$ cat config.mk
export PLATFORM = asap7
export DESIGN_NAME = pulse_meter
export DESIGN_NICKNAME = d
export VERILOG_FILES = /design/src/rtl/pulse_meter_pkg.sv /design/src/rtl/sync_edge_detect.sv /design/src/rtl/pulse_meter.sv
export SDC_FILE = /design/constraint.sdc
export NUM_CORES = 1
export LEC_CHECK = 0
export BUFFER_PORTS_ARGS = -buffer_cell BUFx2_ASAP7_75t_R
export CAP_MARGIN = 5
export CORE_ASPECT_RATIO = 0.6
export CORE_UTILIZATION = 53
export CORNER = WC
export CTS_CLUSTER_SIZE = 8
export DETAILED_ROUTE_END_ITERATION = 16
export PLACE_DENSITY = 0.85
export SYNTH_ARGS = -nofsm -noshare
export SYNTH_HDL_FRONTEND = slang
export SYNTH_SLANG_ARGS = --single-unit
$ cat constraint.sdc
# times in ps, capacitances in fF
create_clock -name clock -period 455 [get_ports clock]
set_input_delay 91 -clock clock [delete_from_list [all_inputs] [get_ports clock]]
set_output_delay 91 -clock clock [all_outputs]
set_load 3 [all_outputs]
$ cat src/rtl/pulse_meter_pkg.sv
// pulse_meter shared types: FSM state encoding and default sizes.
// Imported by pulse_meter and sync_edge_detect.
package pulse_meter_pkg;

  typedef enum logic [1:0] {
    IDLE = 2'd0,
    ARM  = 2'd1,
    HIGH = 2'd2,
    LOW  = 2'd3
  } pm_state_e;

  localparam int CNT_W_DEF       = 16;
  localparam int SYNC_STAGES_DEF = 2;

endpackage

$ cat src/rtl/sync_edge_detect.sv
// Multi-flop synchroniser with rise/fall detection on the synced level.
// Reusable by any consumer of the pulse/trigger outputs.
module sync_edge_detect
  import pulse_meter_pkg::*;
#(
  parameter int SYNC_STAGES = SYNC_STAGES_DEF
) (
  input  logic clock,
  input  logic reset_n,
  input  logic d,
  output logic s,
  output logic rise,
  output logic fall
);

  logic [SYNC_STAGES-1:0] sync_q;
  logic                   s_d;

  always_ff @(posedge clock or negedge reset_n) begin
    if (!reset_n) begin
      sync_q <= '0;
      s_d    <= 1'b0;
    end else begin
      sync_q <= {sync_q[SYNC_STAGES-2:0], d};
      s_d    <= sync_q[SYNC_STAGES-1];
    end
  end

  assign s    = sync_q[SYNC_STAGES-1];
  assign rise = s & ~s_d;
  assign fall = ~s & s_d;

endmodule

$ cat src/rtl/pulse_meter.sv
// Pulse width/period meter with valid/ready result output.
// PULSE_METER_TIMEOUT_EN adds an idle watchdog and a sticky timeout port.
module pulse_meter
  import pulse_meter_pkg::*;
#(
  parameter int CNT_W       = CNT_W_DEF,
  parameter int SYNC_STAGES = SYNC_STAGES_DEF
`ifdef PULSE_METER_TIMEOUT_EN
  ,
  parameter int TIMEOUT     = 1000
`endif
) (
  input  logic             clock,
  input  logic             reset_n,
  input  logic             enable,
  input  logic             signal_in,
  output logic [CNT_W-1:0] width_out,
  output logic [CNT_W-1:0] period_out,
  output logic             sat,
  output logic             meas_valid,
  input  logic             meas_ready,
  output logic [CNT_W-1:0] pulse_count,
  output logic             overrun
`ifdef PULSE_METER_TIMEOUT_EN
  ,
  output logic             timeout
`endif
);

  localparam logic [CNT_W-1:0] MAX = '1;

  logic             s_unused;
  logic             rise;
  logic             fall;
  pm_state_e        state;
  logic [CNT_W-1:0] width_cnt;
  logic [CNT_W-1:0] period_cnt;
  logic             sat_acc;
  logic             w_max;
  logic             p_max;
  logic             done;
  logic             accept;

  sync_edge_detect #(
    .SYNC_STAGES(SYNC_STAGES)
  ) u_sync (
    .clock  (clock),
    .reset_n(reset_n),
    .d      (signal_in),
    .s      (s_unused),
    .rise   (rise),
    .fall   (fall)
  );

  assign w_max  = (width_cnt == MAX);
  assign p_max  = (period_cnt == MAX);
  assign done   = enable & (state == LOW) & rise;
  assign accept = meas_valid & meas_ready;

`ifdef PULSE_METER_TIMEOUT_EN
  localparam int IDLE_W = $clog2(TIMEOUT + 1);
  logic [IDLE_W-1:0] idle_cnt;
`endif

  always_ff @(posedge clock or negedge reset_n) begin
    if (!reset_n) begin
      state       <= IDLE;
      width_cnt   <= '0;
      period_cnt  <= '0;
      sat_acc     <= 1'b0;
      width_out   <= '0;
      period_out  <= '0;
      sat         <= 1'b0;
      meas_valid  <= 1'b0;
      pulse_count <= '0;
      overrun     <= 1'b0;
`ifdef PULSE_METER_TIMEOUT_EN
      idle_cnt    <= '0;
      timeout     <= 1'b0;
`endif
    end else begin
      if (accept && !(pulse_count == MAX))
        pulse_count <= pulse_count + CNT_W'(1);

      // A completion may refill the slot in the same cycle it drains.
      if (done) begin
        if (!meas_valid || meas_ready) begin
          width_out  <= width_cnt;
          period_out <= period_cnt;
          sat        <= sat_acc;
          meas_valid <= 1'b1;
        end else begin
          overrun <= 1'b1;
        end
      end else if (accept) begin
        meas_valid <= 1'b0;
      end

      if (!enable) begin
        state      <= IDLE;
        width_cnt  <= '0;
        period_cnt <= '0;
        sat_acc    <= 1'b0;
      end else begin
        unique case (state)
          IDLE: state <= ARM;
          ARM: begin
            if (rise) begin
              width_cnt  <= CNT_W'(1);
              period_cnt <= CNT_W'(1);
              sat_acc    <= 1'b0;
              state      <= HIGH;
            end
          end
          HIGH: begin
            period_cnt <= period_cnt + CNT_W'(!p_max);
            if (fall) begin
              sat_acc <= sat_acc | p_max;
              state   <= LOW;
            end else begin
              width_cnt <= width_cnt + CNT_W'(!w_max);
              sat_acc   <= sat_acc | p_max | w_max;
            end
          end
          LOW: begin
            if (rise) begin
              width_cnt  <= CNT_W'(1);
              period_cnt <= CNT_W'(1);
              sat_acc    <= 1'b0;
              state      <= HIGH;
            end else begin
              period_cnt <= period_cnt + CNT_W'(!p_max);
              sat_acc    <= sat_acc | p_max;
            end
          end
          default: state <= IDLE;
        endcase
      end

`ifdef PULSE_METER_TIMEOUT_EN
      if (enable && (state == HIGH || state == LOW)) begin
        if (rise || fall) begin
          idle_cnt <= '0;
        end else if (idle_cnt == IDLE_W'(TIMEOUT - 1)) begin
          idle_cnt   <= '0;
          state      <= ARM;
          width_cnt  <= '0;
          period_cnt <= '0;
          sat_acc    <= 1'b0;
          timeout    <= 1'b1;
        end else begin
          idle_cnt <= idle_cnt + IDLE_W'(1);
        end
      end else begin
        idle_cnt <= '0;
      end
`endif
    end
  end

endmodule

==> run metrics, run 1 <==
status=finished, violations left; violations in the final reports=setup timing; Critical Path Fanout Max=2; all-layer global routing usage=9.345%; number of gates on the worst path with buffers counted=6; floorplan die width=16.41 um; floorplan die height=10.65 um; count of endpoints failing hold in the final timing report=0; leading cell type in the layout, fill and taps excluded=BUFx2_ASAP7_75t_R; CP top delay family=simple AND/OR/NAND/NOR gates; required time at the endpoint of the critical path=517 ps; class of the worst hold path=in2reg; crit-path max cell delay=100 ps; Detail Placement HPWL=980.2 um; total routed wirelength=1293 um; Final Wtd Congestion=0.5477; Port Buffer Count=55; setup repair after global routing missed its margin=yes; I/O pin total=56; first-pass iteration count of the detailed router=3; static leakage power=0.8525 uW; number of buffers created by CTS=9; summed instance area of the synthesized netlist=66.06 um2; count of final setup violators=2; routed length on M3=604 um; Max-slew headroom=50.58%; cell type with the highest occurrence count on the critical path=OR4x1_ASAP7_75t_R; Placed Cells=680; Worst setup EP type=register; r2r worst-path depth=6; Total Die Area=174.8 um2; Worst Hold Path Cells=2; top library cells by usage in the layout, fill and taps aside=113 x BUFx2_ASAP7_75t_R, 89 x DFFASRHQNx1_ASAP7_75t_R, 89 x TIEHIx1_ASAP7_75t_R; Sum Neg Setup Slack=-2.930 ps; setup slack after layout=-2.396 ps; top achievable clock speed=2.186 GHz; Max clock buf depth=2; fraction of synthesis flops using an asynchronous set or reset pin=100.0%; diode count=0; arrival time of data at the critical path endpoint=519 ps; startpoint class of the critical path=register; clock insertion delay at the later pin of the skew report=96 ps; deepest level of the CTS H-tree=3; part of the Yosys area used for sequential elements=51.07%; net count reported at finish=651; Worst Path Buf+Inv=0; cell area after layout=81.59 um2; Placed Area=78.50 um2; Yosys warnings=1; Core Area=120.2 um2; Starting Density=54.95%; M2 Routed Length=479 um; pin slew with the least headroom to its limit=158.1 ps; clock-pin slew on the worst setup and hold paths=42 ps; Routed M4 length=177 um; relative area change from synthesis to final layout=23.50%; post-route fraction of the period consumed by the critical path=100.5%; largest clock skew in the final design=6.610 ps; mean number of vias per cell=6.686; peak supply drop=1.509 mV; total DRC errors in the routed layout=0; site row count=31; number of max-cap violations=0; share of final-layout standard cells stronger than drive strength 1=37.17%; Non-Filler Instances=713; mean instance size in the synthesized netlist=0.1498 um2; largest net degree at the start of global routing=42; CTS tree=built; number of sinks driven by the clock tree=89; vias in the first global route=4376; type of the worst setup path=reg2reg; cell breakdown of the critical path=OR3x2 > OR4x1 > OR4x1 > OR4x2 > OR2x2 > AOI21x1; remaining global-route overflow=0; slowest stage cell, crit path=DFFASRHQNx1_ASAP7_75t_R; worst slack at placement=-4.122 ps; main flop type after synthesis=DFFASRHQNx1_ASAP7_75t_R; wire length of the first global-routing pass=2097 um; Tot Pwr=367.2 uW; buffer type at the clock tree root=BUFx4_ASAP7_75t_R; register bit count reported by yosys=89; distinct cell type count after synthesis=31; post-route minimum period=457.4 ps; number of instances in the synthesized netlist=441; remaining antenna violation count after routing=0; routed length per instance=1.813 um; power per unit of standard cell area=4500 nW/um2; max-slew violations=0; number of violations reported at the end of detailed-routing iteration 0=67; routed via count=4767
[worst paths after layout]
path | slack [ps] | startpoint | endpoint
worst max-delay path | -2 | period_cnt[1]$_DFFE_PN0P_ | period_cnt[15]$_DFFE_PN0P_
worst min-delay path | 15 | signal_in | u_sync.sync_q[0]$_DFF_PN0_
worst max register to register | -2 | period_cnt[1]$_DFFE_PN0P_ | period_cnt[15]$_DFFE_PN0P_
worst min register to register | 68 | u_sync.sync_q[0]$_DFF_PN0_ | u_sync.sync_q[1]$_DFF_PN0_
max in group asynchronous | 308 | reset_n | width_out[1]$_DFFE_PN0P_
min in group asynchronous | 19 | reset_n | period_out[1]$_DFFE_PN0P_
[stage by stage]
step                hold WS (ps)  util, %
floorplan                  62.75        -
global placement           68.26    65.29
CTS                        12.85    67.00
global route               9.309    67.86
detailed placement         68.18    65.29
finish                     14.81    67.86
[power breakdown]
part	switching (uW)	internal, uW	leakage, uW
logic	52.8	42.8	0.619
clock network	63.5	39.0	0.0263
registers	10.4	158	0.207
[area by class of cell]
type                    count  area (um2)
fillers                   610       38.64
well taps                  62       1.808
tie cells                  89       3.893
clock inverters             6      0.5103
repair buffers            124       9.419
clock buffers              10       1.094
flip-flops and latches     89       33.74
inverters                  75       3.281
multi-input cells         258       27.85
[cells by family after synthesis]
family | synth area share [%]
compound gates | 15.43
flops | 51.07
xor+xnor | 4.260
other cells | 0.06621
simple gates | 22.05
buf+inv | 7.129
[synthesized netlist by cell type, types with 2 or more instances]
library cell / n / share of area (%)
OR4x1_ASAP7_75t_R: 15 / 2.3
AND2x2_ASAP7_75t_R: 41 / 5.4
XNOR2x1_ASAP7_75t_R: 6 / 1.6
OR3x1_ASAP7_75t_R: 24 / 3.2
NAND2x1_ASAP7_75t_R: 16 / 2.1
INVx1_ASAP7_75t_R: 75 / 5.0
DFFASRHQNx1_ASAP7_75t_R: 89 / 51
OR4x2_ASAP7_75t_R: 4 / 0.71
OA211x2_ASAP7_75t_R: 4 / 0.71
OA21x2_ASAP7_75t_R: 21 / 3.2
OR5x1_ASAP7_75t_R: 6 / 1.1
AND3x1_ASAP7_75t_R: 14 / 1.9
AOI21x1_ASAP7_75t_R: 30 / 5.3
NOR2x1_ASAP7_75t_R: 18 / 2.4
OA31x2_ASAP7_75t_R: 2 / 0.66
OR2x2_ASAP7_75t_R: 9 / 1.2
NOR3x1_ASAP7_75t_R: 3 / 0.73
XOR2x2_ASAP7_75t_R: 2 / 0.49
AO31x2_ASAP7_75t_R: 4 / 1.4
AND4x1_ASAP7_75t_R: 2 / 0.31
XNOR2x2_ASAP7_75t_R: 9 / 2.2
OAI21x1_ASAP7_75t_R: 14 / 2.5
AO21x1_ASAP7_75t_R: 8 / 1.1
BUFx2_ASAP7_75t_R: 18 / 2.0
[state kept, by name (all words and copies together), names as in the netlist]
name           count
meas_valid         1
overrun            1
period_cnt        16
period_out        16
pulse_count       16
sat                1
sat_acc            1
state              2
u_sync.s_d         1
u_sync.sync_q      2
width_cnt         16
width_out         16
[layer usage]
layer	global-route usage (%)	share of wire [%]
M2	22.77	37
M3	17.96	47
M4	3.103	14
M5	2.040	2.4
M6	0	0
M7	0	0
[repair_timing]
item,4_1_cts,5_1_grt
gates cloned,0,1
endpoints found under the hold margin,15,0
setup buffers,4,10
setup endpoints to repair,1,23
pin swaps,1,14
resized for setup,0,4
hold buffers,2,0
[worst reg2reg max path: stages (launching register included)]
cell and delay [ps]:
DFFASRHQNx1_ASAP7_75t_R 100, OR3x2_ASAP7_75t_R 61, OR4x1_ASAP7_75t_R 61, OR4x1_ASAP7_75t_R 66, OR4x2_ASAP7_75t_R 78, OR2x2_ASAP7_75t_R 41
AOI21x1_ASAP7_75t_R 18
Note: power is estimated with default switching activity, not from simulation.
==> run 2: changes to the inputs <==
--- a/config.mk
+++ b/config.mk
@@ -14,4 +14,5 @@
 export DETAILED_ROUTE_END_ITERATION = 16
 export PLACE_DENSITY = 0.85
+export SKIP_LAST_GASP = 1
 export SYNTH_ARGS = -nofsm -noshare
 export SYNTH_HDL_FRONTEND = slang
==> constraint.sdc (replaced) <==
# times in ps, capacitances in fF
create_clock -name clock -period 455 [get_ports clock]
set_input_delay 68.25 -clock clock [delete_from_list [all_inputs] [get_ports clock]]
set_output_delay 68.25 -clock clock [all_outputs]
set_load 3 [all_outputs]
==> run 2 against run 1 <==
Net effect:
- the flow now finishes without violations
- non-clock buffer count decreased by 5
- via count is 1.9% lower
- design area fell by 0.68%
- setup slack better by 5.5 ps
- clock-buffer cell count increased by 3
- sequential power about the same
- critical path type unchanged
- largest cell class unchanged
==> run metrics, run 2 (same netlist as run 1, synthesis figures left out) <==
number of violations reported at the end of detailed-routing iteration 0=123; M2 Routed Length=474 um; post-route fraction of the period consumed by the critical path=99.31%; share of total power in the clock network=29.0%; proportion of power drawn by combinational gates=25.6%; Max-slew headroom=39.15%; count of final setup violators=0; relative area change from synthesis to final layout=22.67%; Total Die Area=174.8 um2; leading cell type in the layout, fill and taps excluded=BUFx2_ASAP7_75t_R; type of the worst setup path=reg2reg; remaining global-route overflow=0; Sum Neg Setup Slack=0 ps; Core Area=120.2 um2; CTS tree=built; vias in the first global route=4318; Max clock buf depth=2; Tot Pwr=371.5 uW; startpoint class of the critical path=register; total routed wirelength=1256 um; top achievable clock speed=2.213 GHz; Routed M4 length=178 um; post-route minimum period=451.9 ps; power per unit of standard cell area=4584 nW/um2; Non-Filler Instances=707; total DRC errors in the routed layout=0; clock insertion delay at the later pin of the skew report=96 ps; power dissipated by switching net loads=124.7 uW; CP top delay family=simple AND/OR/NAND/NOR gates; cell type with the highest occurrence count on the critical path=OR4x1_ASAP7_75t_R; deepest level of the CTS H-tree=3; cell breakdown of the critical path=OR3x2 > OR4x1 > OR4x1 > OR4x2 > OR2x2 > AOI21x1; number of sinks driven by the clock tree=89; remaining antenna violation count after routing=0; routed length per instance=1.777 um; Int Power=246.0 uW; floorplan die width=16.41 um; arrival time of data at the critical path endpoint=515 ps; switching share of power=33.56%; setup repair after global routing missed its margin=yes; Critical Path Fanout Max=2; diode count=0; static leakage power=0.8407 uW; required time at the endpoint of the critical path=518 ps; number of buffers created by CTS=9; count of endpoints failing hold in the final timing report=0; I/O pin total=56; Placed Cells=679; wire length of the first global-routing pass=2040 um; largest net degree at the start of global routing=76; number of max-cap violations=0; largest clock skew in the final design=7.297 ps; site row count=31; buffer type at the clock tree root=BUFx4_ASAP7_75t_R; peak supply drop=1.623 mV; reg-to-reg setup timing slack=3 ps; slowest stage cell, crit path=DFFASRHQNx1_ASAP7_75t_R; mean number of vias per cell=6.615; Starting Density=54.95%; register share of total power=45.4%; Detail Placement HPWL=935 um; all-layer global routing usage=9.096%; crit-path max cell delay=99 ps; clock-pin slew on the worst setup and hold paths=39 ps; share of final-layout standard cells stronger than drive strength 1=36.59%; pin slew with the least headroom to its limit=194.7 ps; Final Wtd Congestion=0.5462; top library cells by usage in the layout, fill and taps aside=116 x BUFx2_ASAP7_75t_R, 89 x DFFASRHQNx1_ASAP7_75t_R, 89 x TIEHIx1_ASAP7_75t_R; max-slew violations=0; Port Buffer Count=55; final standard cell utilization of the core=67.40%; Worst setup EP type=register; class of the worst hold path=in2reg; net count reported at finish=645; floorplan die height=10.65 um; Worst Path Buf+Inv=0; first-pass iteration count of the detailed router=4; routed via count=4677; Filler Cell Count=572; status=finished, final reports clean; routed length on M3=570 um
## run 2: cell types whose count changed in the layout (fill, tap and decap cells not counted), moves of 2 or more
cell                delta
INVx3_ASAP7_75t_R      -3
BUFx2_ASAP7_75t_R      +3
BUFx6f_ASAP7_75t_R     +2
BUFx3_ASAP7_75t_R      -6
INVx5_ASAP7_75t_R      +2
## run 2: layout make-up
type,instances,area [um2],area share (%)
sequential,89,33.74,41.63
multi-input combinational,257,27.67,34.15
timing repair buffer,119,8.938,11.03
tie,89,3.893,4.804
inverter,75,3.281,4.048
tap,62,1.808,2.231
clock buffer,13,1.414,1.745
clock inverter,3,0.2916,0.3598
## run 2: routing by layer
metal	track usage [%]	share of wire [%]
M7	0	0
M6	0	0
M5	2.137	2.5
M4	3.194	14
M3	16.65	45
M2	22.87	38
## run 2: metrics by stage
| step | worst slack [ps] | hold slack (ps) | cell area [um2] |
|---|---|---|---|
| detailed placement | 5.099 | 68.89 | 78.44 |
| CTS | 0.9802 | 11.70 | 80.44 |
| global route | -8.105 | 9.881 | 81.04 |
| global placement | 12.76 | 68.64 | 78.44 |
| floorplan | -31.24 | 40.00 | 70.09 |
| finish | 3.148 | 14.46 | 81.04 |
## run 2: final timing paths
| path | startpoint | end | depth (start not counted) |
|---|---|---|---|
| setup / recovery | period_cnt[3]$_DFFE_PN0P_ | period_cnt[15]$_DFFE_PN0P_ | 6 |
| hold / removal | meas_ready | overrun$_DFFE_PN0P_ | 3 |
| setup reg to reg | period_cnt[3]$_DFFE_PN0P_ | period_cnt[15]$_DFFE_PN0P_ | 6 |
| hold reg to reg | u_sync.sync_q[0]$_DFF_PN0_ | u_sync.sync_q[1]$_DFF_PN0_ | 1 |
| max in group asynchronous | reset_n | pulse_count[2]$_DFFE_PN0P_ | 3 |
| min in group asynchronous | reset_n | period_out[4]$_DFFE_PN0P_ | 3 |
## run 2: what timing repair did
item	in CTS	in global routing
resized for setup	0	1
endpoints found under the setup margin	0	17
hold buffers	4	0
endpoints found under the hold margin	15	0
setup buffers	0	8
## run 2: power by group through the flow
| stage | combinational, uW | sequential (uW) | clock [uW] |
|---|---|---|---|
| after floorplan | 65.1 | 172 | 0 |
| after global placement | 93.1 | 172 | 0 |
| after detailed placement | 94.3 | 173 | 0 |
| after CTS | 95.2 | 169 | 108 |
| after global routing | 100 | 170 | 113 |
| final | 95.2 | 169 | 108 |
## run 2: tightest hold or removal path, delay by kind of cell
family / cells / cell delay (ps)
buf+inv: 1 / 27
simple gates: 2 / 42
==> run 3: changes to the inputs <==
Settings changed: CTS_CLUSTER_SIZE 8 to 20, SYNTH_HIERARCHICAL set to 1, SYNTH_MINIMUM_KEEP_SIZE set to 0.
==> run 3 against run 2 <==
Net effect:
- routed wire length is 0.72% lower
- synthesized cell count grew 0.45%
- setup slack gained 1.1 ps
- clock-buffer cell count up 1
- worst hold slack got worse by 8.1 ps
- critical path depth is the same
- combinational power decreased by 8.0%
- critical path type unchanged
- critical endpoint is now width_cnt[10]$_DFFE_PN0P_
- largest power group unchanged
==> run metrics, run 3 <==
count of final setup violators=0; Max clock buf depth=2; I/O pin total=56; net count reported at finish=626; remaining antenna violation count after routing=0; clock-pin slew on the worst setup and hold paths=39 ps; cell type with the highest aggregate area in the netlist=DFFASRHQNx1_ASAP7_75t_R; all-layer global routing usage=8.957%; crit-path max cell delay=100 ps; setup slack after layout=4.253 ps; worst slack at placement=-1.071 ps; diode count=0; Detail Placement HPWL=944.1 um; floorplan die height=10.61 um; M2 Routed Length=450 um; buffer type at the clock tree root=BUFx4_ASAP7_75t_R; routed via count=4751; leading cell type in the layout, fill and taps excluded=BUFx2_ASAP7_75t_R; floorplan die width=16.35 um; largest net degree at the start of global routing=55; mean number of vias per cell=6.916; most common cell in the synthesized netlist=DFFASRHQNx1_ASAP7_75t_R; share of final-layout standard cells stronger than drive strength 1=31.04%; Total Die Area=173.4 um2; CP top delay family=simple AND/OR/NAND/NOR gates; pin slew with the least headroom to its limit=142.0 ps; deepest level of the CTS H-tree=3; arrival time of data at the critical path endpoint=545 ps; Worst setup EP type=register; fraction of synthesis flops using an asynchronous set or reset pin=100.0%; Core Area=119.8 um2; routed length on M3=605 um; Placed Area=76.62 um2; top library cells by usage in the layout, fill and taps aside=99 x BUFx2_ASAP7_75t_R, 89 x DFFASRHQNx1_ASAP7_75t_R, 89 x TIEHIx1_ASAP7_75t_R; Yosys warnings=33; largest clock skew in the final design=7.393 ps; biggest area contributors in the synthesized netlist=DFFASRHQNx1_ASAP7_75t_R 52%, INVx1_ASAP7_75t_R 5.5%, AND3x1_ASAP7_75t_R 4.4%; share of the synthesized area in the top cell type=51.55%; number of instances in the synthesized netlist=443; distinct cell type count after synthesis=35; Filler Cell Count=623; startpoint class of the critical path=register; setup repair after global routing missed its margin=yes; post-route fraction of the period consumed by the critical path=99.07%; slowest stage cell, crit path=DFFASRHQNx1_ASAP7_75t_R; number of sinks driven by the clock tree=89; remaining global-route overflow=0; clock insertion delay at the later pin of the skew report=94 ps; summed instance area of the synthesized netlist=65.45 um2; Port Buffer Count=55; type of the worst setup path=reg2reg; part of the Yosys area used for sequential elements=51.55%; cell area after layout=78.89 um2; number of buffers created by CTS=9; first-pass iteration count of the detailed router=4; number of violations reported at the end of detailed-routing iteration 0=92; total routed wirelength=1247 um; routed length per instance=1.815 um; Routed M4 length=156 um; top achievable clock speed=2.219 GHz; Critical Path Fanout Max=10; mean instance size in the synthesized netlist=0.1477 um2; Max-slew headroom=55.63%; main flop type after synthesis=DFFASRHQNx1_ASAP7_75t_R; Worst Path Buf+Inv=1; Starting Density=54.64%; Final Wtd Congestion=0.5959; wire length of the first global-routing pass=2013 um; max-slew violations=0; register bit count reported by yosys=89; site row count=31; total DRC errors in the routed layout=0; class of the worst hold path=in2reg; CTS tree=built; final standard cell utilization of the core=65.87%; static leakage power=0.7961 uW; cell breakdown of the critical path=OR5x1 > OR4x1 > OA211x2 > BUFx2 > AO31x2 > AND3x1; relative area change from synthesis to final layout=20.54%; power per unit of standard cell area=4590 nW/um2; vias in the first global route=4324; required time at the endpoint of the critical path=549 ps; peak supply drop=1.828 mV; number of max-cap violations=0; most frequent cells after synthesis=89 x DFFASRHQNx1_ASAP7_75t_R, 83 x INVx1_ASAP7_75t_R, 33 x AND3x1_ASAP7_75t_R, 30 x AO21x1_ASAP7_75t_R, 27 x OA21x2_ASAP7_75t_R; status=finished, final reports clean; post-route minimum period=450.7 ps; count of endpoints failing hold in the final timing report=0
run 3: per-layer routing:
layer / GRT usage [%] / share of wire [%]
M7: 0 / 0
M6: 0 / 0
M5: 1.992 / 2.7
M4: 2.826 / 13
M3: 17.75 / 49
M2: 21.33 / 36
run 3: final cells by class:
class | instances | area, um2 | share of cell area, %
multi-input combinational | 245 | 26.17 | 33.17
timing repair buffer | 103 | 7.742 | 9.813
tap | 62 | 1.808 | 2.292
tie | 89 | 3.893 | 4.934
inverter | 84 | 3.718 | 4.713
clock buffer | 14 | 1.750 | 2.218
sequential | 89 | 33.74 | 42.76
clock inverter | 1 | 0.07290 | 0.09240
run 3: cell families (layout without fill, tap and decap cells):
logic type | Yosys count | in the layout | synth area share (%)
buffers and inverters | 107 | 202 | 8.465
AO/OA/AOI/OAI | 105 | 105 | 18.02
flip-flops | 89 | 89 | 51.55
XOR/XNOR | 12 | 12 | 2.941
AND/OR/NAND/NOR | 128 | 128 | 18.89
other | 2 | 89 | 0.1337
run 3: repair_timing:
action,4_1_cts,5_1_grt
endpoints found under the setup margin,1,5
hold buffers,3,0
setup buffers,0,2
hold endpoints to repair,36,0
resized for setup,1,2
run 3: worst paths after layout:
kind,start,end,slack [ps],depth (start not counted)
min in group asynchronous,reset_n,width_out[8]$_DFFE_PN0P_,11,2
setup reg to reg,width_cnt[7]$_DFFE_PN0P_,width_cnt[10]$_DFFE_PN0P_,4,6
hold reg to reg,u_sync/sync_q[0]$_DFF_PN0_,u_sync/sync_q[1]$_DFF_PN0_,67,1
max in group asynchronous,reset_n,period_cnt[1]$_DFFE_PN0P_,292,3
hold / removal,enable,width_cnt[0]$_DFFE_PN0P_,6,2
setup / recovery,width_cnt[7]$_DFFE_PN0P_,width_cnt[10]$_DFFE_PN0P_,4,6
run 3: stage by stage:
step / hold WS [ps] / TNS, ps / total power, uW / cells
after floorplan: 40.00 / -24.19 / 222.2 / 530
after global placement: 67.68 / 0 / 250.4 / 667
after detailed placement: 68.12 / -1.071 / 251.8 / 667
after CTS: 2.706 / 0 / 362.6 / 685
after global routing: 0.4865 / -1.072 / 372.9 / 687
final: 6.366 / 0 / 362.1 / 687
run 3: power by group:
part / internal (uW) / switching (uW) / total [uW]
logic: 37.1 / 49.9 / 87.6
registers: 151 / 8.91 / 160
clock network: 56.2 / 58.2 / 114
